### config.mk
export PLATFORM = asap7
export DESIGN_NAME = enoc_credit_switch_allocator
export DESIGN_NICKNAME = d
export VERILOG_FILES = /design/src/rtl/enoc_credit_switch_allocator.sv
export SDC_FILE = /design/constraint.sdc
export NUM_CORES = 1
export LEC_CHECK = 0
export BUFFER_PORTS_ARGS = -buffer_cell BUFx2_ASAP7_75t_R
export CORE_MARGIN = 1
export CORE_UTILIZATION = 64
export CORNER = TC
export DETAILED_ROUTE_END_ITERATION = 12
export MAX_ROUTING_LAYER = M5
export PLACE_DENSITY = 0.83
export SYNTH_ARGS = -nofsm -noshare
export SYNTH_HDL_FRONTEND = slang
export SYNTH_SLANG_ARGS = --single-unit
### constraint.sdc
# times in ps, capacitances in fF
create_clock -name clk -period 930 [get_ports clk]
set_input_delay 139.5 -clock clk [delete_from_list [all_inputs] [get_ports clk]]
set_output_delay 139.5 -clock clk [all_outputs]
set_load 1 [all_outputs]
### src/rtl/enoc_credit_switch_allocator.sv
// Credit-based switch allocator: per-output round-robin arbiter gated by a
// credit counter that mirrors free slots in the downstream input queue.

module enoc_sa_out_port #(
  parameter int N       = 5,
  parameter int CREDITS = 4,
  parameter int PTR_W   = 3,
  parameter int CRD_W   = 3
) (
  input  logic         clk,
  input  logic         reset,
  input  logic         ce,
  input  logic [0:N-1] cand_i,
  input  logic         credit_ret_i,
  output logic [0:N-1] grant_o,
  output logic         avail_o,
  output logic         ovf_o
);

  logic [PTR_W-1:0] ptr_q, ptr_d;
  logic [CRD_W-1:0] credit_q, credit_d;
  logic [PTR_W-1:0] gidx;
  logic             found;
  int               idx;

  assign avail_o = (credit_q != '0);
  assign ovf_o   = credit_ret_i && (credit_q == CRD_W'(CREDITS));

  // Search starts at the pointer and wraps; reset forces the grant low.
  always_comb begin
    grant_o = '0;
    gidx    = '0;
    found   = 1'b0;
    idx     = 0;
    if (!reset && ce && avail_o) begin
      for (int k = 0; k < N; k++) begin
        idx = (int'(ptr_q) + k) % N;
        if (!found && cand_i[idx]) begin
          found = 1'b1;
          gidx  = PTR_W'(idx);
        end
      end
    end
    if (found) grant_o[gidx] = 1'b1;
  end

  always_comb begin
    ptr_d = ptr_q;
    if (found) ptr_d = (gidx == PTR_W'(N-1)) ? '0 : gidx + 1'b1;
  end

  // Grant and return in the same cycle cancel; a return at full saturates.
  always_comb begin
    credit_d = credit_q;
    unique case ({found, credit_ret_i})
      2'b10:   credit_d = credit_q - 1'b1;
      2'b01:   credit_d = (credit_q == CRD_W'(CREDITS)) ? credit_q : credit_q + 1'b1;
      default: credit_d = credit_q;
    endcase
  end

  always_ff @(posedge clk or posedge reset) begin
    if (reset) begin
      ptr_q    <= '0;
      credit_q <= CRD_W'(CREDITS);
    end else begin
      ptr_q    <= ptr_d;
      credit_q <= credit_d;
    end
  end

endmodule

module enoc_credit_switch_allocator #(
  parameter int N       = 5,
  parameter int M       = 5,
  parameter int CREDITS = 4
) (
  input  logic                 clk,
  input  logic                 reset,
  input  logic                 ce,
  input  logic [0:N-1][0:M-1]  i_output_req,
  input  logic [0:M-1]         i_credit_return,
  output logic [0:M-1][0:N-1]  o_output_grant,
  output logic [0:M-1]         o_credit_avail,
  output logic                 o_credit_err
);

  localparam int PTR_W = (N > 1) ? $clog2(N) : 1;
  localparam int CRD_W = $clog2(CREDITS + 1);

  logic [0:N-1][0:M-1] req_san;
  logic [0:M-1][0:N-1] cand;
  logic [0:M-1]        ovf;
  logic                hit;
  logic                err_q, err_d;

  // Keep only the lowest-index request bit so each input wins at most once.
  always_comb begin
    req_san = '0;
    hit     = 1'b0;
    for (int i = 0; i < N; i++) begin
      hit = 1'b0;
      for (int j = 0; j < M; j++) begin
        if (!hit && i_output_req[i][j]) begin
          req_san[i][j] = 1'b1;
          hit           = 1'b1;
        end
      end
    end
  end

  always_comb begin
    cand = '0;
    for (int j = 0; j < M; j++)
      for (int i = 0; i < N; i++)
        cand[j][i] = req_san[i][j];
  end

  for (genvar j = 0; j < M; j++) begin : g_port
    enoc_sa_out_port #(
      .N(N), .CREDITS(CREDITS), .PTR_W(PTR_W), .CRD_W(CRD_W)
    ) u_port (
      .clk         (clk),
      .reset       (reset),
      .ce          (ce),
      .cand_i      (cand[j]),
      .credit_ret_i(i_credit_return[j]),
      .grant_o     (o_output_grant[j]),
      .avail_o     (o_credit_avail[j]),
      .ovf_o       (ovf[j])
    );
  end

  assign err_d        = err_q | (|ovf);
  assign o_credit_err = err_q;

  always_ff @(posedge clk or posedge reset) begin
    if (reset) err_q <= 1'b0;
    else       err_q <= err_d;
  end

endmodule
==> results of run 1 <==
worst min-delay path: stages (launching register included):
cell and delay (ps):
DFFASRHQNx1 66, OR3x1 21, OAI21x1 7
metal layers:
metal | global-route usage | share of wire | wire length (um) | vias to the layer above
M2 | 0.325 | 0.35 | 800 | 4546
M7 | - | 0 | 0 | -
M6 | - | 0 | 0 | 0
M1 | - | - | - | 3235
M4 | 0.0310 | 0.16 | 367 | 49
M5 | 0.0147 | 0.015 | 34 | 0
M3 | 0.244 | 0.47 | 1070 | 798
flip-flops by register name (all words and copies together) (netlist names):
signal,count
g_port.u_port.credit_q,15
o_credit_err,1
g_port.u_port.ptr_q,15
metrics by stage:
| stage | util | power, uW | std cells |
|---|---|---|---|
| finish | 0.679 | 870 | 986 |
| global route | 0.679 | 899 | 986 |
| CTS | 0.679 | 860 | 986 |
| detailed placement | 0.673 | 826 | 978 |
| global placement | 0.673 | 822 | 978 |
| floorplan | - | 783 | 881 |
cells in the final DEF, fill, tap and decap left out, types with 12 or more instances in the layout:
cell / count
AO21x1: 59
TIEHIx1: 31
OA211x2: 25
OR4x1: 23
DFFASRHQNx1: 31
BUFx2: 63
OR3x1: 44
OA21x2: 43
XNOR2x2: 21
AO221x1: 23
AND4x1: 30
AO32x1: 15
INVx1: 60
AOI221x1: 12
AND2x2: 81
OAI21x1: 14
OR2x2: 14
NAND2x1: 73
AND3x1: 52
NOR2x1: 46
cell type report:
| class | instances | area, um^2 |
|---|---|---|
| Multi-Input combinational cell | 697 | 76.3 |
| Clock buffer | 7 | 0.860 |
| Tap cell | 90 | 2.62 |
| Timing Repair Buffer | 65 | 4.77 |
| Sequential cell | 31 | 11.8 |
| Clock inverter | 1 | 0.0875 |
| Tie cell | 31 | 1.36 |
| Fill cell | 864 | 47.6 |
| Inverter | 64 | 2.90 |
cell families (layout without fill, tap and decap cells):
logic type                 after synthesis  after routing  synth area share
other                                    1             31          0.000454
DFF                                     31             31             0.122
AOI/OAI and AO/OA                      270            270             0.355
buffers and inverters                  122            137            0.0852
adders and majority gates                3              3           0.00409
xor gates and xnor gates                30             30            0.0499
and+or+nand+nor                        394            394             0.384
path summary, 6_finish.rpt:
| path | start | to | slack (ps) | depth (start not counted) |
|---|---|---|---|---|
| max | g_port[0].u_port.ptr_q[0] | o_output_grant[24] | 156 | 10 |
| min | g_port[2].u_port.credit_q[0] | g_port[2].u_port.credit_q[0] | 78 | 2 |
| max reg2reg | g_port[0].u_port.ptr_q[0] | g_port[0].u_port.ptr_q[1] | 364 | 9 |
| min reg2reg | g_port[2].u_port.credit_q[0] | g_port[2].u_port.credit_q[0] | 78 | 2 |
| max in group asynchronous | reset | g_port[4].u_port.credit_q[2] | 688 | 3 |
| min in group asynchronous | reset | g_port[3].u_port.ptr_q[0] | 114 | 2 |
where the power goes:
group	leakage (uW)	total, uW	internal, uW	switching, uW
clock	0.00118	33.2	17.4	15.8
combinational	0.0704	707	336	371
sequential	0.00539	130	67.7	62.4
Yosys cell counts, types with 7 or more instances:
master / n / area (um^2)
AOI221x1: 12 / 2.45
INVx1: 60 / 2.62
OAI22x1: 8 / 1.17
AO31x2: 7 / 1.63
AND3x1: 52 / 4.55
AO22x1: 11 / 1.44
NAND2x1: 73 / 6.39
OA211x2: 25 / 2.92
DFFASRHQNx1: 31 / 11.8
AO21x1: 59 / 5.16
AO221x1: 23 / 3.35
BUFx2: 32 / 2.33
XOR2x2: 9 / 1.44
OR5x1: 8 / 0.933
NOR3x1: 8 / 1.28
AOI21x1: 10 / 1.17
XNOR2x2: 21 / 3.37
AO32x1: 15 / 1.75
OR4x1: 23 / 2.35
AOI211x1: 7 / 1.22
OAI21x1: 14 / 1.63
OR3x1: 44 / 3.85
AND2x2: 81 / 7.09
NOR2x1: 46 / 4.02
OA21x2: 43 / 4.39
AND4x1: 30 / 3.06
AOI22x1: 11 / 1.60
BUFx3: 13 / 1.14
OR2x2: 14 / 1.22
==> metrics.log, run 1 <==
INFO  metric fp-row-count = 45
INFO  metric worst_hold_slack = 77.8 ps
INFO  metric cp_slowest_cell = DFFASRHQNx1
INFO  metric detail-route-antenna-nets = 0
INFO  metric wire_length_reported_by_the_detailed_router = 2.27 mm
INFO  metric cpPeakStageDelay = 128 ps
INFO  metric fin_nets = 928
INFO  metric die_area = 204 um^2
INFO  metric post-cts-setup-buffers = 0
INFO  metric max-vdd-ir-drop = 0.00208 V
INFO  metric synthesis.area = 96.3 um^2
INFO  metric finalCriticalPeriod = 774 ps
INFO  metric placed_cell_area = 99.7 um^2
INFO  metric report.final.slew_viol_count = 0
INFO  metric synthToLayoutAreaGrowth = 4.51%
INFO  metric timing.critical_path.cells = INVx1 -> AND2x2 -> AO222x2 -> AO32x1 -> OA211x2 -> AND3x1 -> OR4x1 -> NAND2x1 -> AND4x2 -> BUFx2
INFO  metric cp.required = 791 ps
INFO  metric postSynth.topFlopCell = DFFASRHQNx1
INFO  metric cts_num_sinks = 31
INFO  metric die-height = 14.3 um
INFO  metric ctsRootBufferMaster = BUFx4
INFO  metric cts_resized = 0
INFO  metric final_hold_viol_count = 0
INFO  metric end_kind = output port
INFO  metric design.core.area = 148 um^2
INFO  metric drtPass1Iterations = 4
INFO  metric route.vias.total = 8628
INFO  metric final.setup_skew = 4.06 ps
INFO  metric post-dp-hpwl = 1.73 mm
INFO  metric number_of_levels_the_h_tree_was_split_into = 2
INFO  metric floorplan.initialDensity = 0.650
INFO  metric detail_route.vias_per_cell = 8.75
INFO  metric layout.cell_area.non_filler = 101 um^2
INFO  metric grt_start_max_net_pins = 23
INFO  metric timing.final.setup_violations = 0
INFO  metric outcome = finished clean
INFO  metric critPathKind = reg -> out
INFO  metric die_x = 14.3 um
INFO  metric rsz0062_at_grt = no
INFO  metric cts_buffer_depth = 2
INFO  metric drive_gt1_frac = 0.346
INFO  metric yosys.cell_types.count = 50
INFO  metric layout_setup_ws = 156 ps
INFO  metric drt_iter0_drc = 241
INFO  metric ioPinCount = 64
INFO  metric synth-seq-area-share = 0.122
INFO  metric max_clock_freq = 1290 MHz
INFO  metric max-cap-violations = 0
INFO  metric maxSlewHeadroom = 0.437
INFO  metric clock_latency = 58 ps
INFO  metric crit_path_arrival_time = 635 ps
INFO  metric critical_path.top_delay_family = simple AND/OR/NAND/NOR gates
INFO  metric grtUsageTotal = 0.165
INFO  metric gp_congestion = 0.652
INFO  metric min_path_type = reg -> reg
INFO  metric critical_path_buf_inv_count = 2
INFO  metric critical_path.startpoint_type = flip-flop
INFO  metric detail_route.drc_violations = 0
INFO  metric final_min_period_over_clock_period = 0.833
INFO  metric place_ws = 229 ps
INFO  metric numCtsBuffers = 5
INFO  metric transition_time_at_the_pin_with_the_least_slew_margin = 180 ps
INFO  metric cts.clk_slew.worst_paths = 24 ps
INFO  metric grt_pass1_vias = 7157
INFO  metric antenna-diode-count = 0
INFO  metric numPortBuffers = 63
INFO  metric yosys_warnings = 1
INFO  metric global_route_wire_length_before_repair = 3.50 mm
INFO  metric wl_per_cell = 2.30 um
INFO  metric final.setup.tns = 0 ps
INFO  metric post_cts_hold_buffer_count = 0
INFO  metric globalRoute.totalOverflow = 0
INFO  metric async_flop_share = 1.00
INFO  metric synth_cells = 851
INFO  metric yosys_register_bits = 31
INFO  metric synthesis.area_per_instance = 0.113 um^2
INFO  metric power_per_standard_cell_area = 8640 nW/um^2
INFO  metric cts_tree = built
INFO  metric crit_fanout = 22
INFO  metric leakage = 0.0770 uW
No activity file was read; power rests on OpenSTA's default activity.
==> run 2, diff against run 1 <==
--- a/config.mk
+++ b/config.mk
@@ -7,11 +7,11 @@
 export LEC_CHECK = 0
 export BUFFER_PORTS_ARGS = -buffer_cell BUFx2_ASAP7_75t_R
 export CORE_MARGIN = 1
-export CORE_UTILIZATION = 64
+export CORE_UTILIZATION = 62
 export CORNER = TC
 export DETAILED_ROUTE_END_ITERATION = 12
 export MAX_ROUTING_LAYER = M5
-export PLACE_DENSITY = 0.83
+export PLACE_DENSITY = 0.81
 export SYNTH_ARGS = -nofsm -noshare
 export SYNTH_HDL_FRONTEND = slang
 export SYNTH_SLANG_ARGS = --single-unit
==> constraint.sdc (replaced) <==
# times in ps, capacitances in fF
create_clock -name clk -period 780 [get_ports clk]
set_input_delay 117 -clock clk [delete_from_list [all_inputs] [get_ports clk]]
set_output_delay 117 -clock clk [all_outputs]
set_load 1 [all_outputs]
==> run 2 against run 1 <==
Net effect: global-route usage fell by 0.41 points; final cell count rose by 1.0%; worst setup slack got worse by 61 ps; critical path depth did not move; sequential share of layout area fell by 0.10 points; non-clock buffer count rose by 10; critical endpoint is now o_output_grant[19].
==> metrics.log, run 2 (synthesis gave the netlist of run 1 again) <==
INFO  metric outcome = finished clean
INFO  metric max-vdd-ir-drop = 0.00249 V
INFO  metric ctsRootBufferMaster = BUFx4
INFO  metric cp.required = 663 ps
INFO  metric cts_buffer_depth = 2
INFO  metric cts_tree = built
INFO  metric post_cts_hold_buffer_count = 0
INFO  metric cts.clk_slew.worst_paths = 22 ps
INFO  metric wl_per_cell = 2.22 um
INFO  metric numCtsBuffers = 5
INFO  metric hold_start = g_port[2].u_port.credit_q[0]
INFO  metric multi_input_area = 76.3 um^2
INFO  metric drtPass1Iterations = 4
INFO  metric route.vias.total = 8534
INFO  metric fin_nets = 938
INFO  metric max_clock_freq = 1460 MHz
INFO  metric design.core.area = 151 um^2
INFO  metric globalRoute.totalOverflow = 0
INFO  metric post-dp-hpwl = 1.71 mm
INFO  metric crit_path_arrival_time = 568 ps
INFO  metric global_route_wire_length_before_repair = 3.49 mm
INFO  metric final.setup.tns = 0 ps
INFO  metric power_switching = 535 uW
INFO  metric clock_latency = 56 ps
INFO  metric floorplan.initialDensity = 0.638
INFO  metric critPathKind = reg -> out
INFO  metric rsz0062_at_grt = no
INFO  metric report.power.total = 1040 uW
INFO  metric critical_path.startpoint_type = flip-flop
INFO  metric holdPathStages = 2
INFO  metric timing.reg2reg.setup_slack = 267 ps
INFO  metric timing.final.setup_violations = 0
INFO  metric relative_contribution_of_sequential_cells_to_total_power = 0.116
INFO  metric detail-route-antenna-nets = 0
INFO  metric number_of_levels_the_h_tree_was_split_into = 2
INFO  metric rr_worst_depth = 9
INFO  metric synthToLayoutAreaGrowth = 5.42%
INFO  metric most-common-layout-cells = 81 x AND2x2, 73 x NAND2x1, 63 x BUFx2
INFO  metric die_area = 209 um^2
INFO  metric start_of_the_worst_register_to_register_path = g_port[1].u_port.ptr_q[0]
INFO  metric gp_congestion = 0.642
INFO  metric drive_gt1_frac = 0.353
INFO  metric grt_pass1_vias = 7314
INFO  metric final.setup_skew = 3.01 ps
INFO  metric post-cts-setup-buffers = 0
INFO  metric cts_num_sinks = 31
INFO  metric leakage = 0.0783 uW
INFO  metric transition_time_at_the_pin_with_the_least_slew_margin = 166 ps
INFO  metric final_hold_viol_count = 0
INFO  metric internal_power = 507 uW
INFO  metric wire_length_reported_by_the_detailed_router = 2.21 mm
INFO  metric power_per_standard_cell_area = 10300 nW/um^2
INFO  metric die_x = 14.5 um
INFO  metric clock_power_share = 0.037
INFO  metric report.final.slew_viol_count = 0
INFO  metric cts_resized = 0
INFO  metric comb_power_share = 0.847
INFO  metric final.fill_count = 833
INFO  metric grt_start_max_net_pins = 23
INFO  metric final_min_period_over_clock_period = 0.879
INFO  metric detail_route.drc_violations = 0
INFO  metric finalCriticalPeriod = 685 ps
INFO  metric min_path_type = reg -> reg
INFO  metric timing.hold.worst_endpoint = g_port[2].u_port.credit_q[0]
INFO  metric seqCellArea = 11.8 um^2
INFO  metric end_kind = output port
INFO  metric numPortBuffers = 63
INFO  metric sw_frac_of_total = 0.514
INFO  metric layout_commonest_cell = AND2x2
INFO  metric antenna-diode-count = 0
INFO  metric ioPinCount = 64
INFO  metric startpoint = g_port[1].u_port.ptr_q[0]
INFO  metric crit_fanout = 18
INFO  metric detail_route.vias_per_cell = 8.57
INFO  metric fp-row-count = 45
INFO  metric r2r_end = g_port[1].u_port.ptr_q[1]
INFO  metric die-height = 14.5 um
INFO  metric drt_iter0_drc = 329
INFO  metric grtUsageTotal = 0.161
INFO  metric max-cap-violations = 0
INFO  metric maxSlewHeadroom = 0.481
## run 2: routing by layer
| metal | vias up | GRT usage | wire length [um] |
|---|---|---|---|
| M2 | 4512 | 0.317 | 826 |
| M7 | - | - | 0 |
| M5 | 0 | 0.0130 | 32 |
| M4 | 47 | 0.0223 | 293 |
| M6 | 0 | - | 0 |
| M1 | 3255 | - | - |
| M3 | 720 | 0.245 | 1060 |
## run 2: power by group through the flow
stage                     clock network (uW)  logic, uW  registers (uW)
final                                   38.8        883             121
after global routing                    40.6        915             123
after CTS                               38.7        873             120
after detailed placement                   0        870             121
after global placement                     0        866             121
after floorplan                            0        831             102
## run 2: worst max-delay path by stage
stage | slack (ps) | endpoint
after global placement | 150 | o_output_grant[24]
after detailed placement | 147 | o_output_grant[24]
after CTS | 101 | o_output_grant[24]
after floorplan | 214 | o_output_grant[24]
final | 95 | o_output_grant[19]
after global routing | 77 | o_output_grant[19]
## run 2: area by class of cell
cell class              count  area share
clock buffers               7     0.00847
clock inverters             1    0.000861
inverters                  64      0.0286
multi-input cells         697       0.752
flip-flops and latches     31       0.116
well taps                  90      0.0258
tie cells                  31      0.0134
repair buffers             75      0.0556
## run 2: through the flow
| step | setup WS, ps | utilization | area, um^2 | hold slack [ps] | instances |
|---|---|---|---|---|---|
| 6_report | 94.6 | 0.673 | 102 | 75.0 | 996 |
| 2_1_floorplan | 214 | - | 97.7 | 71.6 | 881 |
| 3_3_place_gp | 150 | 0.667 | 101 | 74.6 | 988 |
| 4_1_cts | 101 | 0.673 | 102 | 74.7 | 996 |
| 5_1_grt | 77.4 | 0.673 | 102 | 77.6 | 996 |
| 3_5_place_dp | 147 | 0.667 | 101 | 75.2 | 988 |
## run 2: critical path: stages, from the launching register on
cell,delay (ps)
DFFASRHQNx1,123
INVx3,45
AND2x2,41
AOI221x1,23
AO221x1,44
AO221x1,62
OR4x1,27
AND5x1,52
AND3x1,31
AND4x1,30
BUFx2,19
